--- src/rtl/if_stage_pkg.sv ---
// Shared types and constants for the instruction-fetch stage and its ROM interface.
package if_stage_pkg;

  typedef logic [31:0] inst_addr_t;
  typedef logic [31:0] inst_data_t;

  localparam inst_addr_t  RESET_VECTOR    = 32'h0000_0000;
  localparam logic [31:0] ZERO_WORD       = 32'h0000_0000;
  localparam logic        CHIP_ENABLE     = 1'b1;
  localparam logic        CHIP_DISABLE    = 1'b0;
  localparam int unsigned PC_STEP_DEFAULT = 4;

  // Modulo-2^32 sequential PC; low bits pass through untouched.
  function automatic inst_addr_t pc_advance(input inst_addr_t pc, input int unsigned step);
    return pc + inst_addr_t'(step);
  endfunction

endpackage

--- src/rtl/if_stage_if.sv ---
// ROM fetch interface: the fetch stage drives enable and address, the ROM returns data the same cycle.
interface i_fetch_inst;
  import if_stage_pkg::*;

  logic       en;
  inst_addr_t addr;
  inst_data_t data;

  modport master (output en, output addr, input data);
  modport slave  (input en, input addr, output data);

endinterface

--- src/rtl/if_stage_pc_reg.sv ---
// Program counter with chip-enable flop and next-PC priority mux; drives the ROM fetch port.
module pc_reg
  import if_stage_pkg::*;
#(
  parameter inst_addr_t  RESET_PC = RESET_VECTOR,
  parameter int unsigned PC_STEP  = PC_STEP_DEFAULT
) (
  input  logic              clk,
  input  logic              rst_n,
  i_fetch_inst.master       fetch,
  input  logic              stall_pc,
  input  logic              branch_flag,
  input  inst_addr_t        branch_target,
  input  logic              flush,
  input  inst_addr_t        flush_pc
);

  logic       r_en;
  inst_addr_t r_pc;
  inst_addr_t w_pc_next;

  // A branch seen during a PC stall is dropped; ID re-asserts it once released.
  always_comb begin
    w_pc_next = pc_advance(r_pc, PC_STEP);
    if (r_en == CHIP_DISABLE) begin
      w_pc_next = RESET_PC;
    end else if (flush) begin
      w_pc_next = flush_pc;
    end else if (stall_pc) begin
      w_pc_next = r_pc;
    end else if (branch_flag) begin
      w_pc_next = branch_target;
    end
  end

  always_ff @(posedge clk or negedge rst_n) begin
    if (!rst_n) begin
      r_en <= CHIP_DISABLE;
      r_pc <= RESET_PC;
    end else begin
      r_en <= CHIP_ENABLE;
      r_pc <= w_pc_next;
    end
  end

  assign fetch.en   = r_en;
  assign fetch.addr = r_pc;

endmodule

--- src/rtl/if_stage.sv ---
// Instruction-fetch stage: PC/fetch control plus the IF/ID pipeline register feeding decode.
module if_stage
  import if_stage_pkg::*;
#(
  parameter inst_addr_t  RESET_PC = RESET_VECTOR,
  parameter int unsigned PC_STEP  = PC_STEP_DEFAULT
) (
  input  logic        clk,
  input  logic        rst_n,
  i_fetch_inst.master inst,
  input  logic        stall_pc,
  input  logic        stall_id,
  input  logic        branch_flag,
  input  inst_addr_t  branch_target,
  input  logic        flush,
  input  inst_addr_t  flush_pc,
  output inst_addr_t  id_pc,
  output inst_data_t  id_inst
);

  inst_addr_t r_id_pc;
  inst_data_t r_id_inst;

  pc_reg #(
    .RESET_PC (RESET_PC),
    .PC_STEP  (PC_STEP)
  ) u_pc_reg (
    .clk           (clk),
    .rst_n         (rst_n),
    .fetch         (inst),
    .stall_pc      (stall_pc),
    .branch_flag   (branch_flag),
    .branch_target (branch_target),
    .flush         (flush),
    .flush_pc      (flush_pc)
  );

  // A PC stall with decode free inserts a bubble so the held fetch is not issued twice.
  always_ff @(posedge clk or negedge rst_n) begin
    if (!rst_n) begin
      r_id_pc   <= ZERO_WORD;
      r_id_inst <= ZERO_WORD;
    end else if (inst.en == CHIP_DISABLE || flush || (stall_pc && !stall_id)) begin
      r_id_pc   <= ZERO_WORD;
      r_id_inst <= ZERO_WORD;
    end else if (!stall_id) begin
      r_id_pc   <= inst.addr;
      r_id_inst <= inst.data;
    end
  end

  assign id_pc   = r_id_pc;
  assign id_inst = r_id_inst;

endmodule

--- src/flat_wrapper.sv ---
// flat-port wrapper written by rule: the top's interface ports become plain ports
module if_stage_flat import if_stage_pkg::*;
#(
  parameter inst_addr_t  RESET_PC = RESET_VECTOR,
  parameter int unsigned PC_STEP  = PC_STEP_DEFAULT
)
  (clk, rst_n, stall_pc, stall_id, branch_flag, branch_target, flush, flush_pc, id_pc, id_inst, inst_en, inst_addr, inst_data);
  i_fetch_inst inst_i ();
  input  logic clk;
  input  logic rst_n;
  input  logic stall_pc;
  input  logic stall_id;
  input  logic branch_flag;
  input  inst_addr_t branch_target;
  input  logic flush;
  input  inst_addr_t flush_pc;
  output inst_addr_t id_pc;
  output inst_data_t id_inst;
  output wire logic [$bits(inst_i.en)-1:0] inst_en;
  output wire logic [$bits(inst_i.addr)-1:0] inst_addr;
  input wire logic [$bits(inst_i.data)-1:0] inst_data;
  assign inst_en = inst_i.en;
  assign inst_addr = inst_i.addr;
  assign inst_i.data = inst_data;
  if_stage #(.RESET_PC(RESET_PC), .PC_STEP(PC_STEP)) u_core (.clk(clk), .rst_n(rst_n), .inst(inst_i), .stall_pc(stall_pc), .stall_id(stall_id), .branch_flag(branch_flag), .branch_target(branch_target), .flush(flush), .flush_pc(flush_pc), .id_pc(id_pc), .id_inst(id_inst));
endmodule
--- config.mk ---
export PLATFORM = ihp-sg13g2
export DESIGN_NAME = if_stage_flat
export DESIGN_NICKNAME = d
export VERILOG_FILES = /design/src/rtl/if_stage_pkg.sv /design/src/rtl/if_stage_if.sv /design/src/rtl/if_stage_pc_reg.sv /design/src/rtl/if_stage.sv /design/src/flat_wrapper.sv
export SDC_FILE = /design/constraint.sdc
export NUM_CORES = 1
export LEC_CHECK = 0
export BUFFER_PORTS_ARGS = -buffer_cell sg13g2_buf_4
export CAP_MARGIN = 5
export CORE_ASPECT_RATIO = 1.25
export CORE_MARGIN = 20
export CORE_UTILIZATION = 47
export CTS_CLUSTER_SIZE = 7
export DETAILED_ROUTE_END_ITERATION = 12
export GPL_ROUTABILITY_DRIVEN = 1
export PLACE_DENSITY = 0.79
export SLEW_MARGIN = 20
export SYNTH_ARGS = -nofsm -noshare
export SYNTH_HDL_FRONTEND = slang
export SYNTH_SLANG_ARGS = --single-unit
--- constraint.sdc ---
create_clock -name clk -period 1.2 [get_ports clk]
set_input_delay 0 -clock clk [delete_from_list [all_inputs] [get_ports clk]]
set_output_delay 0 -clock clk [all_outputs]
set_load 0.02 [all_outputs]
--- ihp-sg13g2_excerpts/config.mk ---
# Excerpt of ihp-sg13g2/config.mk
# A value set with ?= is a default, which the design's own settings replace.
export DONT_USE_CELLS += \
sg13g2_lgcp_1 \
sg13g2_sighold \
sg13g2_slgcp_1 \
sg13g2_dfrbp_2
export CORE_MARGIN ?= 17.5
export PLACE_DENSITY ?= 0.65
export MIN_ROUTING_LAYER    ?= Metal2
export MAX_ROUTING_LAYER    ?= Metal5
--- ihp-sg13g2_excerpts/tech.lef ---
# Excerpt of ihp-sg13g2/lef/sg13g2_tech.lef
LAYER Metal1
  TYPE ROUTING ;
  DIRECTION HORIZONTAL ;
  PITCH 0.42 ;
  WIDTH 0.16 ;
END Metal1
LAYER Metal2
  TYPE ROUTING ;
  DIRECTION VERTICAL ;
  PITCH 0.48 ;
  WIDTH 0.20 ;
END Metal2
LAYER Metal3
  TYPE ROUTING ;
  DIRECTION HORIZONTAL ;
  PITCH 0.42 ;
  WIDTH 0.20 ;
END Metal3
LAYER Metal4
  TYPE ROUTING ;
  DIRECTION VERTICAL ;
  PITCH 0.48 ;
  WIDTH 0.20 ;
END Metal4
LAYER Metal5
  TYPE ROUTING ;
  DIRECTION HORIZONTAL ;
  PITCH 0.42 ;
  WIDTH 0.20 ;
END Metal5
# Excerpt of ihp-sg13g2/lef/sg13g2_stdcell.lef
SITE CoreSite
  CLASS CORE ;
  SIZE 0.48 BY 3.78 ;
END CoreSite
--- ihp-sg13g2_excerpts/setRC.tcl ---
# Excerpt of ihp-sg13g2/setRC.tcl
# kohm/um and pF/um, for estimates until the routed wires are extracted.
set_layer_rc -layer Metal2 -resistance 2.53519E-03 -capacitance 1.69121E-04
set_layer_rc -layer Metal3 -resistance 1.54329E-03 -capacitance 1.82832E-04
set_layer_rc -layer Metal4 -resistance 6.31424E-04 -capacitance 1.66454E-04
set_layer_rc -layer Metal5 -resistance 6.84051E-04 -capacitance 8.57431E-05
set_wire_rc -signal -resistance 2.07259E-03 -capacitance 1.73072E-04
set_wire_rc -clock -resistance 2.48603E-03 -capacitance 1.44812E-04
--- ihp-sg13g2_excerpts/cells.lib ---
/* Parts of the Liberty data used for synthesis and timing (excerpt, values as in the source).
   Cells: for some kinds of gate, the type with the most total area after synthesis of run 1. It
   also covers part of the worst setup path after layout of run 1. Some of that path's arcs have
   their delay table, in full. Other cells, attributes and tables are omitted. */
/* ihp-sg13g2/lib/sg13g2_stdcell_typ_1p20V_25C.lib */
library (sg13g2_stdcell_typ_1p20V_25C) {
  delay_model : table_lookup;
  capacitive_load_unit (1,pf);
  leakage_power_unit : "1pW";
  time_unit : "1ns";
  voltage_unit : "1V";
  input_threshold_pct_fall : 50;
  input_threshold_pct_rise : 50;
  nom_temperature : 25;
  nom_voltage : 1.2;
  output_threshold_pct_fall : 50;
  output_threshold_pct_rise : 50;
  slew_lower_threshold_pct_fall : 20;
  slew_lower_threshold_pct_rise : 20;
  slew_upper_threshold_pct_fall : 80;
  slew_upper_threshold_pct_rise : 80;
  operating_conditions (sg13g2_stdcell_typ_1p20V_25C) {
    process : 1;
    temperature : 25;
    voltage : 1.2;
  }
  lu_table_template (TIMING_DELAY_7x7ds1) {
    variable_1 : input_net_transition;
    variable_2 : total_output_net_capacitance;
  }
  cell (sg13g2_a22oi_1) {
    area : 10.8486;
    cell_leakage_power : 138.865;
    pin (Y) {
      direction : "output";
      function : "!((A1*A2)+(B1*B2))";
      max_capacitance : 0.3;
    }
    pin (A1) {
      direction : "input";
      capacitance : 0.00310361;
    }
    pin (A2) {
      direction : "input";
      capacitance : 0.00309569;
    }
    pin (B1) {
      direction : "input";
      capacitance : 0.00303787;
    }
    pin (B2) {
      direction : "input";
      capacitance : 0.00301539;
    }
  }
  cell (sg13g2_and4_1) {
    area : 14.5152;
    pin (X) {
      direction : "output";
      function : "(A*B*C*D)";
      max_capacitance : 0.3;
      timing () {
        related_pin : "D";
        timing_sense : positive_unate;
        timing_type : combinational;
        cell_rise (TIMING_DELAY_7x7ds1) {
          index_1 ("0.0186, 0.0966, 0.174, 0.3294, 0.6408, 1.263, 2.5074");
          index_2 ("0.001, 0.0234, 0.039, 0.0648, 0.108, 0.18, 0.3");
          values ( \
            "0.139669, 0.222515, 0.268042, 0.340424, 0.460277, 0.659686, 0.992166", \
            "0.167619, 0.250848, 0.296248, 0.368772, 0.488779, 0.688332, 1.02136", \
            "0.188147, 0.272422, 0.317811, 0.390374, 0.51056, 0.710065, 1.04319", \
            "0.219707, 0.306693, 0.352879, 0.425586, 0.545731, 0.74549, 1.07782", \
            "0.266848, 0.358678, 0.406037, 0.478739, 0.599117, 0.799065, 1.13135", \
            "0.328531, 0.433812, 0.482444, 0.556144, 0.67682, 0.876498, 1.209", \
            "0.406744, 0.535035, 0.590055, 0.667628, 0.790693, 0.991839, 1.32368" \
          );
        }
      }
    }
    pin (A) {
      direction : "input";
      capacitance : 0.00236977;
    }
    pin (B) {
      direction : "input";
      capacitance : 0.00249579;
    }
    pin (C) {
      direction : "input";
      capacitance : 0.00249119;
    }
    pin (D) {
      direction : "input";
      capacitance : 0.00249915;
    }
  }
  cell (sg13g2_dfrbpq_1) {
    area : 48.9888;
    cell_leakage_power : 510.516;
    pin (Q) {
      direction : "output";
      function : "IQ";
      max_capacitance : 0.3;
    }
    pin (CLK) {
      direction : "input";
      capacitance : 0.00276968;
    }
    pin (D) {
      direction : "input";
      capacitance : 0.00141962;
    }
    pin (RESET_B) {
      direction : "input";
      capacitance : 0.00508666;
    }
    ff (IQ,IQN) {
      clear : "RESET_B'";
      clocked_on : "CLK";
      next_state : "D";
    }
  }
  cell (sg13g2_inv_1) {
    area : 5.4432;
    cell_leakage_power : 63.0032;
    pin (Y) {
      direction : "output";
      function : "!(A)";
      max_capacitance : 0.3;
    }
    pin (A) {
      direction : "input";
      capacitance : 0.00286745;
    }
  }
  cell (sg13g2_nand4_1) {
    area : 10.8864;
    pin (Y) {
      direction : "output";
      function : "!(A*B*C*D)";
      max_capacitance : 0.3;
      timing () {
        related_pin : "A";
        timing_sense : negative_unate;
        timing_type : combinational;
        cell_fall (TIMING_DELAY_7x7ds1) {
          index_1 ("0.0186, 0.0966, 0.174, 0.3294, 0.6408, 1.263, 2.5074");
          index_2 ("0.001, 0.0234, 0.039, 0.0648, 0.108, 0.18, 0.3");
          values ( \
            "0.0571422, 0.23621, 0.358715, 0.560983, 0.899797, 1.46363, 2.40448", \
            "0.0832838, 0.269501, 0.392465, 0.595222, 0.934148, 1.49842, 2.43911", \
            "0.101703, 0.302745, 0.426483, 0.629321, 0.968394, 1.53301, 2.47339", \
            "0.128065, 0.362824, 0.492718, 0.69756, 1.03638, 1.60097, 2.54196", \
            "0.166688, 0.458366, 0.607765, 0.829731, 1.17673, 1.74079, 2.68016", \
            "0.222943, 0.598115, 0.783269, 1.04512, 1.43144, 2.02012, 2.9652", \
            "0.306275, 0.798252, 1.03454, 1.36326, 1.83016, 2.50546, 3.51282" \
          );
        }
      }
    }
    pin (A) {
      direction : "input";
      capacitance : 0.00287103;
    }
    pin (B) {
      direction : "input";
      capacitance : 0.00301034;
    }
    pin (C) {
      direction : "input";
      capacitance : 0.00302907;
    }
    pin (D) {
      direction : "input";
      capacitance : 0.00299934;
    }
  }
  cell (sg13g2_o21ai_1) {
    area : 9.072;
    cell_leakage_power : 126.64;
    pin (Y) {
      direction : "output";
      function : "!((A1+A2)*B1)";
      max_capacitance : 0.3;
    }
    pin (A1) {
      direction : "input";
      capacitance : 0.00337155;
    }
    pin (A2) {
      direction : "input";
      capacitance : 0.0033406;
    }
    pin (B1) {
      direction : "input";
      capacitance : 0.00320963;
    }
  }
}
* Word level (Yosys, flattened, before mapping) *
Cells that the tools add are included.

operators by class
  mux-type cells = 8
  reductions and logical operators = 4
  div/mod/pow operators = 0
  multipliers = 0
  shifts and indexed selects = 0
  $add $sub $neg = 1
  eq/ne operators = 2
  bitwise logic cells = 1
  $lt $le $gt $ge = 0

operators by type and width
  cell                                           count
  2-to-1 mux 32 bit                              8
  adder 32 x 3 -> 32 bit, second input constant  1
  != test 3 bit, second input constant           1
  logical OR 1 bit                               2
  != test 2 x 1 -> 1 bit, second input constant  1
  logical AND 1 bit                              1
  logical NOT 1 bit                              1
  NOT 1 bit                                      1

storage, ports and cells
  bits in registers = 97
  bits in latches = 0
  ROM bits = 0
  memory bits (writable) = 0
  logic and storage cells = 20
  memories kept = 0

* Longest topological paths before layout *
Gate-level depths: netlist of run 1.

  depth after elaboration = 5
  gate-level depth with buffers = 9
  depth with buffers taken out = 5

* Hierarchy *
From an unflattened synthesis of run 1, not the netlist that was laid out.

second synthesis, totals
  cell total of the unflattened synthesis = 554
  area, all modules = 9412.4 um2

modules (own cells, without submodules)
  module    cells an instance  times used  seq. area each (um2)  area each (um2)
  if_stage  215                1           3135.3                4862.0
  pc_reg    339                1           1616.6                4550.4

* Worst setup path before layout of run 1 *
No wires, ideal clock.

  path kind = register -> register
  from = reg u_core.u_pc_reg.r_pc[4] (netlist: u_core.u_pc_reg.fetch.addr[4])
  to = reg u_core.u_pc_reg.r_pc[14] (netlist: u_core.u_pc_reg.fetch.addr[14])
  stages on the path, launching flop included = 9
  clock period less this slack = 1.420 ns
  setup slack = -0.220 ns
  data arrival time = 1.282 ns
  cell sequence = dfrbpq_1 buf_16 and4_1 buf_4 and3_1 buf_8 and4_1 mux2_1 a221oi_1

between the ends
  word-level cells in the longest chain between the ends = 5

RTL lines
  element                 RTL line               source
  from (decl)             if_stage_pc_reg.sv:19  inst_addr_t r_pc;
  from (signal assigned)  if_stage_pc_reg.sv:42  r_pc <= w_pc_next;
  adder 32 x 3 -> 32 bit  if_stage_pkg.sv:15     return pc + inst_addr_t'(step);
  2-to-1 mux 32 bit       if_stage_pc_reg.sv:31  end else if (branch_flag) begin
  2-to-1 mux 32 bit       if_stage_pc_reg.sv:29  end else if (stall_pc) begin
  2-to-1 mux 32 bit       if_stage_pc_reg.sv:27  end else if (flush) begin
  2-to-1 mux 32 bit       if_stage_pc_reg.sv:25  if (r_en == CHIP_DISABLE) begin

Every way passes these cells. The select of a mux whose other input is x is not followed.
A chain may end at the register's enable or synchronous reset.

* Final worst setup path of run 1 *
  from = reg u_core.u_pc_reg.r_pc[9] (netlist: u_core.u_pc_reg.fetch.addr[9])
  to = reg u_core.u_pc_reg.r_pc[17] (netlist: u_core.u_pc_reg.fetch.addr[17])

Same word-level chain as after synthesis.

* Use of the excerpt's cells after synthesis of run 1 *
cells by type
  cell              count  area of all instances (um2)
  dfrbpq_1          97     4751.9
  a22oi_1           74     802.8
  o21ai_1           54     489.9
  inv_1             79     430.0
  and4_1            12     174.2
  nand4_1           16     174.2
  other types (26)  245    2476.7
  total             577    9299.6

* Cell delays on the worst setup path of the routed design of run 1 *
Loads are pin plus wire capacitance. Wire resistance can move a delay away from a plain table lookup.

start of the path
  path kind = register -> register
  launch clock arrival = 0.2883 ns

arcs
  cell      pins      transitions   input wire delay (ns)  slew at the input (ns)  load capacitance (pF)  cell delay (ns)
  dfrbpq_1  CLK to Q  rise to rise  0.0000                 0.0290                  0.0092                 0.1852
  and4_1    D to X    rise to rise  0.0001                 0.0470                  0.0103                 0.1843
  and3_2    B to X    rise to rise  0.0002                 0.0649                  0.0200                 0.1773
  buf_8     A to X    rise to rise  0.0002                 0.0661                  0.0366                 0.0929
  nand4_1   A to Y    rise to fall  0.0002                 0.0325                  0.0102                 0.1359
  mux2_1    S to X    fall to fall  0.0002                 0.1594                  0.0071                 0.1748
  a221oi_1  A1 to Y   fall to rise  0.0001                 0.0457                  0.0050                 0.1522

at the end point
  data arrival time = 1.3920 ns
  data required time = 1.3451 ns
  setup slack = -0.0469 ns

==> results.json, run 1 <==
{
  "status": "complete, but fails checks",
  "violations": "max-fanout violations, negative setup slack",
  "reg2reg_to": "u_core.u_pc_reg.fetch.addr[17]$_DFFE_PN0P_",
  "dr.pass1.iters": 5,
  "setup_viol": 4,
  "io_pins": 199,
  "post-route-min-period_ns": 1.25,
  "drt-metal2-wl_um": 14900,
  "min_path_type": "in -> reg",
  "placed_cells": 835,
  "reg2reg_from": "u_core.u_pc_reg.fetch.addr[9]$_DFFE_PN0P_",
  "pre_cts_ws_ns": -0.0530,
  "ir_drop_v": 0.0179,
  "n_tap_cell": 0,
  "place_area_sq_mm": 0.0125,
  "wl_um": 29100,
  "tightest_slew_ns": 0.274,
  "setup_ws_ns": -0.0469,
  "overflow": 0,
  "ys.warnings.count": 1,
  "max_slew_margin_pct": 89.1,
  "final_hold_viol_count": 0,
  "clock_skew_ns": 0.00800,
  "arrival_ns": 1.39,
  "startpoint": "u_core.u_pc_reg.fetch.addr[9]$_DFFE_PN0P_",
  "syn2layout_area_growth_pct": 58.2,
  "min_path_cells": 4,
  "dieArea_sq_mm": 0.0327,
  "fmax_mhz": 802,
  "dr_wl_metal4_um": 2040,
  "post_drt_wl_per_cell_um": 30.5,
  "synth.avg_cell_area_sq_um": 16.1,
  "multi_input_area_sq_mm": 0.00350,
  "cellLeakagePower_uw": 0.424,
  "start_kind": "flip-flop",
  "grt_pass1_vias": 5722,
  "grtUsageTotal_pct": 11.8,
  "nNetsFinal": 1042,
  "slew_viol_final": 0,
  "clkLatencyLatePin_ns": 0.30,
  "stdcell_area_sq_mm": 0.0147,
  "clk_pin_slew_ns": 0.03,
  "die_x_um": 166,
  "synthCells": 577,
  "coreArea_sq_mm": 0.0189,
  "cts_buffer_depth": 2,
  "worstSetupEndpoint": "u_core.u_pc_reg.fetch.addr[17]$_DFFE_PN0P_",
  "seq_area_sq_mm": 0.00477,
  "rsz0062_at_grt": "true",
  "htreeDepth": 4,
  "hpwl_um": 22300,
  "via_per_inst": 6.15,
  "r2r_slack_ns": -0.05,
  "layoutNonFillerInstCount": 953,
  "postRouteAntennaNets": 0,
  "layout-drive-gt1-share_pct": 27.5,
  "vias": 5865,
  "max_cap_viol_count": 0,
  "die_y_um": 197,
  "fin_crit_sh_pct": 104,
  "port_buffers": 198,
  "cp_data_required_time_ns": 1.35,
  "grt_max_degree": 17,
  "drtIter0Drc": 406,
  "wl_metal3_um": 12000,
  "r2r_cells": 6,
  "place.gp.congestion": 0.593,
  "grt_pass1_wl_um": 42900,
  "cts_buffers": 17,
  "grt_antenna_before_repair": 0,
  "std_cell_rows": 40,
  "cts_tree": "done",
  "crit_path_end_kind": "flip-flop",
  "drv_fanout": 1,
  "start_util_pct": 49.1,
  "syn_area_sq_mm": 0.00930,
  "n_antenna_cell": 0,
  "power_per_cell_area_mw_per_mm2": 587,
  "synth_nets": 679,
  "fill_cells": 727,
  "setup.worst_path.class": "reg -> reg",
  "yosysUniqueCellTypes": 32,
  "yosysSeqAreaShare_pct": 51.1,
  "cp_max_fo": 7,
  "drc": 0,
  "clock-sinks": 97,
  "cts-root-buf": "buf_8",
  "ys_ff_latch": 97
}
## cells in the final DEF (no fill, tap or decap), drive strengths merged, types with 8 or more instances in the layout
cell type	Yosys	routed
a21o	8	8
a21oi	22	22
a221oi	8	8
a22oi	74	74
and2	11	11
and4	12	12
buf	56	342
dfrbpq	97	97
dlygate4sd3	0	75
inv	80	95
mux2	10	10
nand2	36	36
nand2b	10	10
nand3	21	21
nand4	16	16
nor2	22	22
nor3	16	16
o21ai	54	54
## layout make-up
type	instances	share of cell area, %
multi-input combinational	343	23.8
clock buffer	17	5.09
inverter	80	2.97
sequential	97	32.4
timing repair buffer	400	35.1
tie	1	0.0493
clock inverter	15	0.555
## sequential cells by signal, indices dropped and copies added (netlist names)
register and flops:
u_core.id_inst 32, u_core.id_pc 32, u_core.u_pc_reg.fetch.addr 32, u_core.u_pc_reg.fetch.en 1
## report_power, final
part	internal [uW]	switching, uW
combinational	554	505
sequential	4510	47.8
clock	2030	987
total	7100	1540
## metal layers
| metal | vias up | GRT usage, % | part of all wire [%] |
|---|---|---|---|
| Metal3 | 320 | 17.0 | 41 |
| Metal5 | - | 0 | 0.33 |
| Metal1 | 2819 | - | - |
| Metal2 | 2712 | 31.3 | 51 |
| Metal4 | 14 | 0.665 | 7.0 |
## worst max-delay path, cell delays in order, from the launching register on
cell and delay (ns):
dfrbpq_1 0.19, and4_1 0.18, and3_2 0.18, buf_8 0.09, nand4_1 0.14, mux2_1 0.17, a221oi_1 0.15
## how the worst min path moves through the flow
stage,start,endpoint
floorplan,rst_n,u_core.id_inst[0]$_DFFE_PN0P_
global placement,inst_data[30],u_core.id_inst[30]$_DFFE_PN0P_
detailed placement,inst_data[7],u_core.id_inst[7]$_DFFE_PN0P_
CTS,branch_target[0],u_core.u_pc_reg.fetch.addr[0]$_DFFE_PN0P_
global route,branch_target[1],u_core.u_pc_reg.fetch.addr[1]$_DFFE_PN0P_
finish,branch_target[1],u_core.u_pc_reg.fetch.addr[1]$_DFFE_PN0P_
## logic make-up (layout without fill, tap and decap cells)
kind of cell    Yosys count  after routing  synth area share [%]
simple gates            161            161                  16.1
buf+inv                 136            512                  11.5
flops                    97             97                  51.1
mux                      10             10                  1.95
compound gates          166            166                  18.4
other cells               1              1                0.0780
xor+xnor                  6              6                 0.937
## per-stage QoR
stage	utilization [%]	TNS (ns)	power [uW]	hold WS (ns)
CTS	77.2	-0.0568	8650	0.00204
floorplan	-	-0.334	4970	0.0970
global placement	65.9	0	5450	0.174
global route	77.7	-0.382	8880	0.0127
finish	77.7	-0.0888	8640	0.0231
detailed placement	66.0	-0.132	5470	0.179
## synthesized netlist by cell type, drive strengths merged
library cell	count	area, sq um
mux2	10	181
a21oi	22	200
nand2	36	261
xnor2	1	14.5
nor3	16	145
a221oi	8	116
nand2b	10	90.7
nand3b	1	12.7
nand4	16	174
or2	2	18.1
nor2	22	163
xor2	5	72.6
tiehi	1	7.26
or3	5	63.5
nor4	1	10.9
and3	5	63.5
a22oi	74	803
and4	12	174
and2	11	99.8
inv	80	437
buf	56	630
o21ai	54	490
a21o	8	102
nor2b	3	27.2
dfrbpq	97	4750
nand3	21	191
## repair_timing
| item | in CTS | in global routing |
|---|---|---|
| pin swaps | 6 | 12 |
| gates resized for setup | 6 | 15 |
| hold endpoints to repair | 65 | 1 |
| setup buffers | 6 | 5 |
| setup endpoints to repair | 10 | 42 |
| hold buffers | 74 | 1 |
Power figures use the tool's default switching activity.
==> run 2: changes to the inputs <==
--- a/config.mk
+++ b/config.mk
@@ -13,6 +13,7 @@
 export CTS_CLUSTER_SIZE = 7
 export DETAILED_ROUTE_END_ITERATION = 12
 export GPL_ROUTABILITY_DRIVEN = 1
+export MAX_ROUTING_LAYER = Metal4
 export PLACE_DENSITY = 0.79
 export SLEW_MARGIN = 20
 export SYNTH_ARGS = -nofsm -noshare
==> constraint.sdc (replaced) <==
create_clock -name clk -period 1 [get_ports clk]
set_input_delay 0 -clock clk [delete_from_list [all_inputs] [get_ports clk]]
set_output_delay 0 -clock clk [all_outputs]
set_load 0.02 [all_outputs]
==> run 2 against run 1 <==
  * The run still ends with max-fanout violations, negative setup slack unresolved
  * Total power grew 22%
  * Non-clock buffer count grew 35
  * Sequential power grew 20%
  * Sequential share of layout area shrank 1.5 points
  * Global-route usage grew 5.8 points
  * Clock-buffer cell count is the same
  * Register-to-register slack lost 0.21 ns
  * Die area is the same
  * First-iteration DRC count grew 35%
  * Clock power grew 22%
  * Setup slack lost 0.21 ns
  * Final cell count grew 3.7%
  * Largest cell class unchanged
==> results.json, run 2 (same netlist as run 1, synthesis figures left out) <==
{
  "max_slew_margin_pct": 88.9,
  "max_cap_viol_count": 0,
  "fin_hold_ws_ns": 0.0206,
  "fin_crit_sh_pct": 126,
  "clock-sinks": 97,
  "start_kind": "flip-flop",
  "post_drt_wl_per_cell_um": 31.8,
  "min_path_cells": 5,
  "crit_path_end_kind": "flip-flop",
  "post-route-min-period_ns": 1.26,
  "r2r_cells": 6,
  "multi_input_area_sq_mm": 0.00357,
  "wl_um": 31400,
  "mostFrequentLayoutCell": "buf_4",
  "drt-metal2-wl_um": 16100,
  "layout-drive-gt1-share_pct": 32.3,
  "use_metal2_pct": 34.0,
  "std_cell_rows": 40,
  "top_usage_layer": "Metal2",
  "clk_pin_slew_ns": 0.03,
  "n_antenna_cell": 0,
  "drtIter0Drc": 550,
  "power_per_cell_area_mw_per_mm2": 681,
  "cts_buffers": 17,
  "vias": 6191,
  "clkLatencyLatePin_ns": 0.30,
  "tns_ns": -4.32,
  "n_tap_cell": 0,
  "die_y_um": 197,
  "drc": 0,
  "rsz0062_at_grt": "true",
  "gr-usage-metal3_pct": 17.6,
  "layoutNonFillerInstCount": 988,
  "setup_viol": 26,
  "die_x_um": 166,
  "io_pins": 199,
  "hpwl_um": 22500,
  "nNetsFinal": 1077,
  "start_util_pct": 49.1,
  "cp_data_required_time_ns": 1.16,
  "postRouteAntennaNets": 0,
  "drv_fanout": 1,
  "grtUsageTotal_pct": 17.5,
  "min_path_type": "in -> reg",
  "htreeDepth": 4,
  "placed_cells": 862,
  "place.gp.congestion": 0.768,
  "arrival_ns": 1.41,
  "wl_metal3_um": 12600,
  "setup.worst_path.class": "reg -> reg",
  "tightest_slew_ns": 0.278,
  "fill_cells": 639,
  "grt_pass1_wl_um": 46100,
  "port_buffers": 198,
  "grt_antenna_before_repair": 0,
  "status": "complete, but fails checks",
  "grt_max_degree": 17,
  "crit_slowest_cell": "and3_2",
  "cp_max_fo": 5,
  "overflow": 0,
  "metal4_usage_pct": 0.969,
  "crit_chain": "and4_1, and3_2, buf_8, nand4_1, mux2_1, a221oi_1",
  "setup_ws_ns": -0.257,
  "dr.pass1.iters": 5,
  "critPathMaxStageDelay_ns": 0.20,
  "dieArea_sq_mm": 0.0327,
  "most-common-layout-cells": "210 x buf_4, 94 x inv_1, 91 x buf_1, 84 x dfrbpq_1, 79 x dlygate4sd3_1",
  "cts_tree": "done",
  "slew_viol_final": 0,
  "syn2layout_area_growth_pct": 66.0,
  "ir_drop_v": 0.0165,
  "grt_pass1_vias": 6076,
  "fmax_mhz": 795,
  "via_per_inst": 6.27,
  "coreArea_sq_mm": 0.0189,
  "seq_area_sq_mm": 0.00478,
  "cellLeakagePower_uw": 0.402,
  "dr_wl_metal4_um": 2690,
  "clock_skew_ns": 0.00587,
  "final_hold_viol_count": 0,
  "cts_buffer_depth": 2,
  "cts-root-buf": "buf_8",
  "violations": "max-fanout violations, negative setup slack"
}
-- run 2: worst paths after layout --
kind / end / slack, ns / from
worst min-delay path: u_core.u_pc_reg.fetch.addr[29]$_DFFE_PN0P_ / 0.02 / flush_pc[29]
max in group asynchronous: u_core.id_inst[22]$_DFFE_PN0P_ / 0.69 / rst_n
worst max register to register: u_core.u_pc_reg.fetch.addr[17]$_DFFE_PN0P_ / -0.26 / u_core.u_pc_reg.fetch.addr[8]$_DFFE_PN0P_
worst max-delay path: u_core.u_pc_reg.fetch.addr[17]$_DFFE_PN0P_ / -0.26 / u_core.u_pc_reg.fetch.addr[8]$_DFFE_PN0P_
min in group asynchronous: u_core.id_inst[25]$_DFFE_PN0P_ / 0.03 / rst_n
worst min register to register: u_core.id_pc[31]$_DFFE_PN0P_ / 0.32 / u_core.id_pc[31]$_DFFE_PN0P_
-- run 2: timing repair --
item	4_1_cts	5_1_grt
hold buffers	79	0
pin swaps	14	32
resized for setup	26	47
setup buffers	9	7
hold endpoints to repair	63	0
setup endpoints to repair	83	86
gates cloned	0	0
-- run 2: layer usage --
| layer | vias up | part of all wire (%) |
|---|---|---|
| Metal1 | 2906 | - |
| Metal2 | 2873 | 51 |
| Metal4 | 0 | 8.6 |
| Metal3 | 412 | 40 |
| Metal5 | - | 0 |
-- run 2: layout make-up --
cell class | instances | share of cell area [%]
clock inverters | 15 | 0.529
clock buffers | 17 | 4.85
tie cells | 1 | 0.0470
repair buffers | 435 | 37.7
multi-input cells | 343 | 23.1
inverters | 80 | 2.83
flip-flops and latches | 97 | 30.9
-- run 2: through the flow --
| step | setup WS, ns | power (uW) | util [%] | area, sq um |
|---|---|---|---|---|
| 6_report | -0.257 | 10500 | 81.5 | 15400 |
| 5_1_grt | -0.321 | 10800 | 81.5 | 15400 |
| 4_1_cts | -0.201 | 10500 | 79.8 | 15100 |
| 3_5_place_dp | -0.235 | 6600 | 67.7 | 12800 |
| 3_3_place_gp | -0.182 | 6570 | 67.7 | 12800 |
| 2_1_floorplan | -0.309 | 5980 | - | 9420 |
-- run 2: worst max-delay path: cells and delay by family, from the launching register on --
family	cells	cell delay (ns)
and+or+nand+nor	3	0.52
DFF	1	0.19
muxes	1	0.17
AOI/OAI and AO/OA	1	0.13
buffers and inverters	1	0.10
-- run 2: report_power, final --
part           switching, uW  internal, uW
registers               54.8          5420
clock network           1230          2440
logic                    649           735
total                   1930          8590
==> run 3: changes to the inputs <==
--- a/config.mk
+++ b/config.mk
@@ -5,16 +5,17 @@
 export SDC_FILE = /design/constraint.sdc
 export NUM_CORES = 1
 export LEC_CHECK = 0
-export BUFFER_PORTS_ARGS = -buffer_cell sg13g2_buf_4
 export CAP_MARGIN = 5
 export CORE_ASPECT_RATIO = 1.25
 export CORE_MARGIN = 20
-export CORE_UTILIZATION = 47
+export CORE_UTILIZATION = 55
 export CTS_CLUSTER_SIZE = 7
 export DETAILED_ROUTE_END_ITERATION = 12
+export DONT_BUFFER_PORTS = 1
 export GPL_ROUTABILITY_DRIVEN = 1
 export MAX_ROUTING_LAYER = Metal4
-export PLACE_DENSITY = 0.79
+export PLACE_DENSITY = 0.76
+export SKIP_LAST_GASP = 1
 export SLEW_MARGIN = 20
 export SYNTH_ARGS = -nofsm -noshare
 export SYNTH_HDL_FRONTEND = slang
==> run 3 against run 2 <==
  * The run ends with negative hold slack, max-fanout violations, negative setup slack unresolved
  * Clock-buffer cell count unchanged
  * First-iteration DRC count up 9.8%
  * Clock skew down 0.0019 ns
  * Register-to-register slack better by 0.03 ns
==> results.json, run 3 (same netlist as run 1, synthesis figures left out) <==
{
  "grt_pass1_wl_um": 40900,
  "tightest_slew_ns": 0.406,
  "r2r_cells": 6,
  "ir_drop_v": 0.0278,
  "coreArea_sq_mm": 0.0162,
  "placed_cells": 641,
  "intPower_uw": 8360,
  "mostFrequentLayoutCell": "dlygate4sd3_1",
  "p_clk_share_pct": 36.1,
  "grt_max_degree": 98,
  "cts_buffers": 17,
  "fin_crit_sh_pct": 123,
  "final_hold_viol_count": 107,
  "use_metal2_pct": 34.8,
  "die_y_um": 185,
  "io_pins": 199,
  "grt_pass1_vias": 5050,
  "comb_power_share_pct": 9.8,
  "max_cap_viol_count": 0,
  "die_x_um": 156,
  "post_drt_wl_per_cell_um": 37.3,
  "start_util_pct": 57.3,
  "setup_viol": 76,
  "power_per_cell_area_mw_per_mm2": 788,
  "status": "complete, but fails checks",
  "rsz0062_at_grt": "true",
  "place_area_sq_mm": 0.00979,
  "wl_um": 30000,
  "drv_fanout": 3,
  "swShare_pct": 17.8,
  "n_antenna_cell": 0,
  "htreeDepth": 4,
  "postRouteAntennaNets": 0,
  "drtIter0Drc": 604,
  "std_cell_rows": 37,
  "cts-root-buf": "buf_8",
  "layoutNonFillerInstCount": 804,
  "setup.worst_path.class": "reg -> reg",
  "reg2reg_to": "u_core.u_pc_reg.fetch.addr[14]$_DFFE_PN0P_",
  "syn2layout_area_growth_pct": 38.6,
  "min_path_type": "in -> async",
  "max_slew_margin_pct": 83.8,
  "post-route-min-period_ns": 1.23,
  "hpwl_um": 19200,
  "most-common-layout-cells": "112 x dlygate4sd3_1, 94 x inv_1, 84 x buf_1, 84 x dfrbpq_1, 74 x a22oi_1",
  "cp_data_required_time_ns": 1.15,
  "start_kind": "flip-flop",
  "clock-sinks": 97,
  "fin_hold_ws_ns": -0.197,
  "overflow": 0,
  "grtUsageTotal_pct": 18.1,
  "clock_skew_ns": 0.00399,
  "tns_ns": -5.22,
  "drc": 0,
  "port_buffers": 0,
  "setup_ws_ns": -0.226,
  "top_usage_layer": "Metal2",
  "metal4_usage_pct": 1.82,
  "cp_max_fo": 3,
  "violations": "negative hold slack, max-fanout violations, negative setup slack",
  "fmax_mhz": 816,
  "cts_buffer_depth": 2,
  "crit_path_end_kind": "flip-flop",
  "reg2reg_from": "u_core.u_pc_reg.fetch.addr[3]$_DFFE_PN0P_",
  "nNetsFinal": 893,
  "arrival_ns": 1.38,
  "cellLeakagePower_uw": 0.353,
  "n_tap_cell": 0,
  "pwr-share-seq_pct": 54.2,
  "vias": 5676,
  "stdcell_area_sq_mm": 0.0129,
  "layout-drive-gt1-share_pct": 13.1,
  "p_switching_uw": 1810,
  "gr-usage-metal3_pct": 17.8,
  "clkLatencyLatePin_ns": 0.30,
  "via_per_inst": 7.06,
  "clk_pin_slew_ns": 0.03,
  "dr.pass1.iters": 4,
  "dieArea_sq_mm": 0.0290,
  "grt_antenna_before_repair": 0,
  "r2r_slack_ns": -0.23,
  "cts_tree": "done",
  "slew_viol_final": 0,
  "place.gp.congestion": 0.750
}
-- run 3: cell count changes in the layout (fill, tap and decap cells not counted) --
cell,change
a21oi_1,+4
a21oi_2,-4
and2_1,+1
and2_2,-1
buf_1,-7
buf_2,-6
buf_4,-204
dlygate4sd3_1,+33
nand2_1,+1
nand2_2,-1
nor2b_1,-1
nor2b_2,+1
nor3_1,-1
nor3_2,+1
-- run 3: cell type report --
cell class                      count  area [sq um]
Clock buffer                       17           749
Clock inverter                     15          81.6
Fill cell                         538          3350
Inverter                           80           437
Multi-Input combinational cell    343          3560
Sequential cell                    97          4780
Tie cell                            1          7.26
Timing Repair Buffer              251          3290
-- run 3: per-layer routing --
| metal | wire length [um] | share of wire, % |
|---|---|---|
| Metal2 | 14700 | 49 |
| Metal3 | 12100 | 40 |
| Metal4 | 3250 | 11 |
| Metal5 | 0 | 0 |
-- run 3: worst max-delay path by stage --
| stage | cells past startpoint | to | from | slack (ns) |
|---|---|---|---|---|
| floorplan | 8 | u_core.u_pc_reg.fetch.addr[14]$_DFFE_PN0P_ | u_core.u_pc_reg.fetch.addr[4]$_DFFE_PN0P_ | -0.31 |
| finish | 6 | u_core.u_pc_reg.fetch.addr[14]$_DFFE_PN0P_ | u_core.u_pc_reg.fetch.addr[3]$_DFFE_PN0P_ | -0.23 |
| global placement | 6 | u_core.u_pc_reg.fetch.addr[26]$_DFFE_PN0P_ | u_core.u_pc_reg.fetch.addr[6]$_DFFE_PN0P_ | -0.15 |
| detailed placement | 7 | u_core.u_pc_reg.fetch.addr[25]$_DFFE_PN0P_ | u_core.u_pc_reg.fetch.addr[6]$_DFFE_PN0P_ | -0.18 |
| CTS | 6 | u_core.u_pc_reg.fetch.addr[14]$_DFFE_PN0P_ | u_core.u_pc_reg.fetch.addr[6]$_DFFE_PN0P_ | -0.19 |
| global route | 6 | u_core.u_pc_reg.fetch.addr[14]$_DFFE_PN0P_ | u_core.u_pc_reg.fetch.addr[3]$_DFFE_PN0P_ | -0.26 |
-- run 3: power by group through the flow --
| stage | Sequential [uW] | Clock (uW) | Combinational, uW |
|---|---|---|---|
| CTS | 5490 | 3680 | 850 |
| finish | 5510 | 3670 | 992 |
| detailed placement | 5540 | 0 | 578 |
| global route | 5510 | 3810 | 1050 |
| floorplan | 5600 | 0 | 377 |
| global placement | 5540 | 0 | 560 |
-- run 3: what timing repair did --
item	CTS	global route
setup buffers	4	13
hold buffers	93	19
gates cloned	0	0
pin swaps	14	25
resized for setup	35	32
endpoints found under the hold margin	164	116
setup endpoints to repair	84	80
-- run 3: through the flow --
step           worst slack [ns]  util [%]  power, uW  hold WS [ns]
4_1_cts                  -0.192      75.8      10000        -0.184
3_3_place_gp             -0.149      60.3       6100         0.112
2_1_floorplan            -0.309         -       5980        0.0970
3_5_place_dp             -0.183      60.3       6120         0.117
6_report                 -0.226      79.4      10200        -0.197
5_1_grt                  -0.260      79.4      10400        -0.197
-- run 3: critical path, stage by stage, from the launching register on --
cell and delay (ns):
dfrbpq_2 0.19, and4_1 0.18, and3_2 0.18, buf_8 0.09, and4_1 0.14, mux2_1 0.16, a221oi_1 0.14
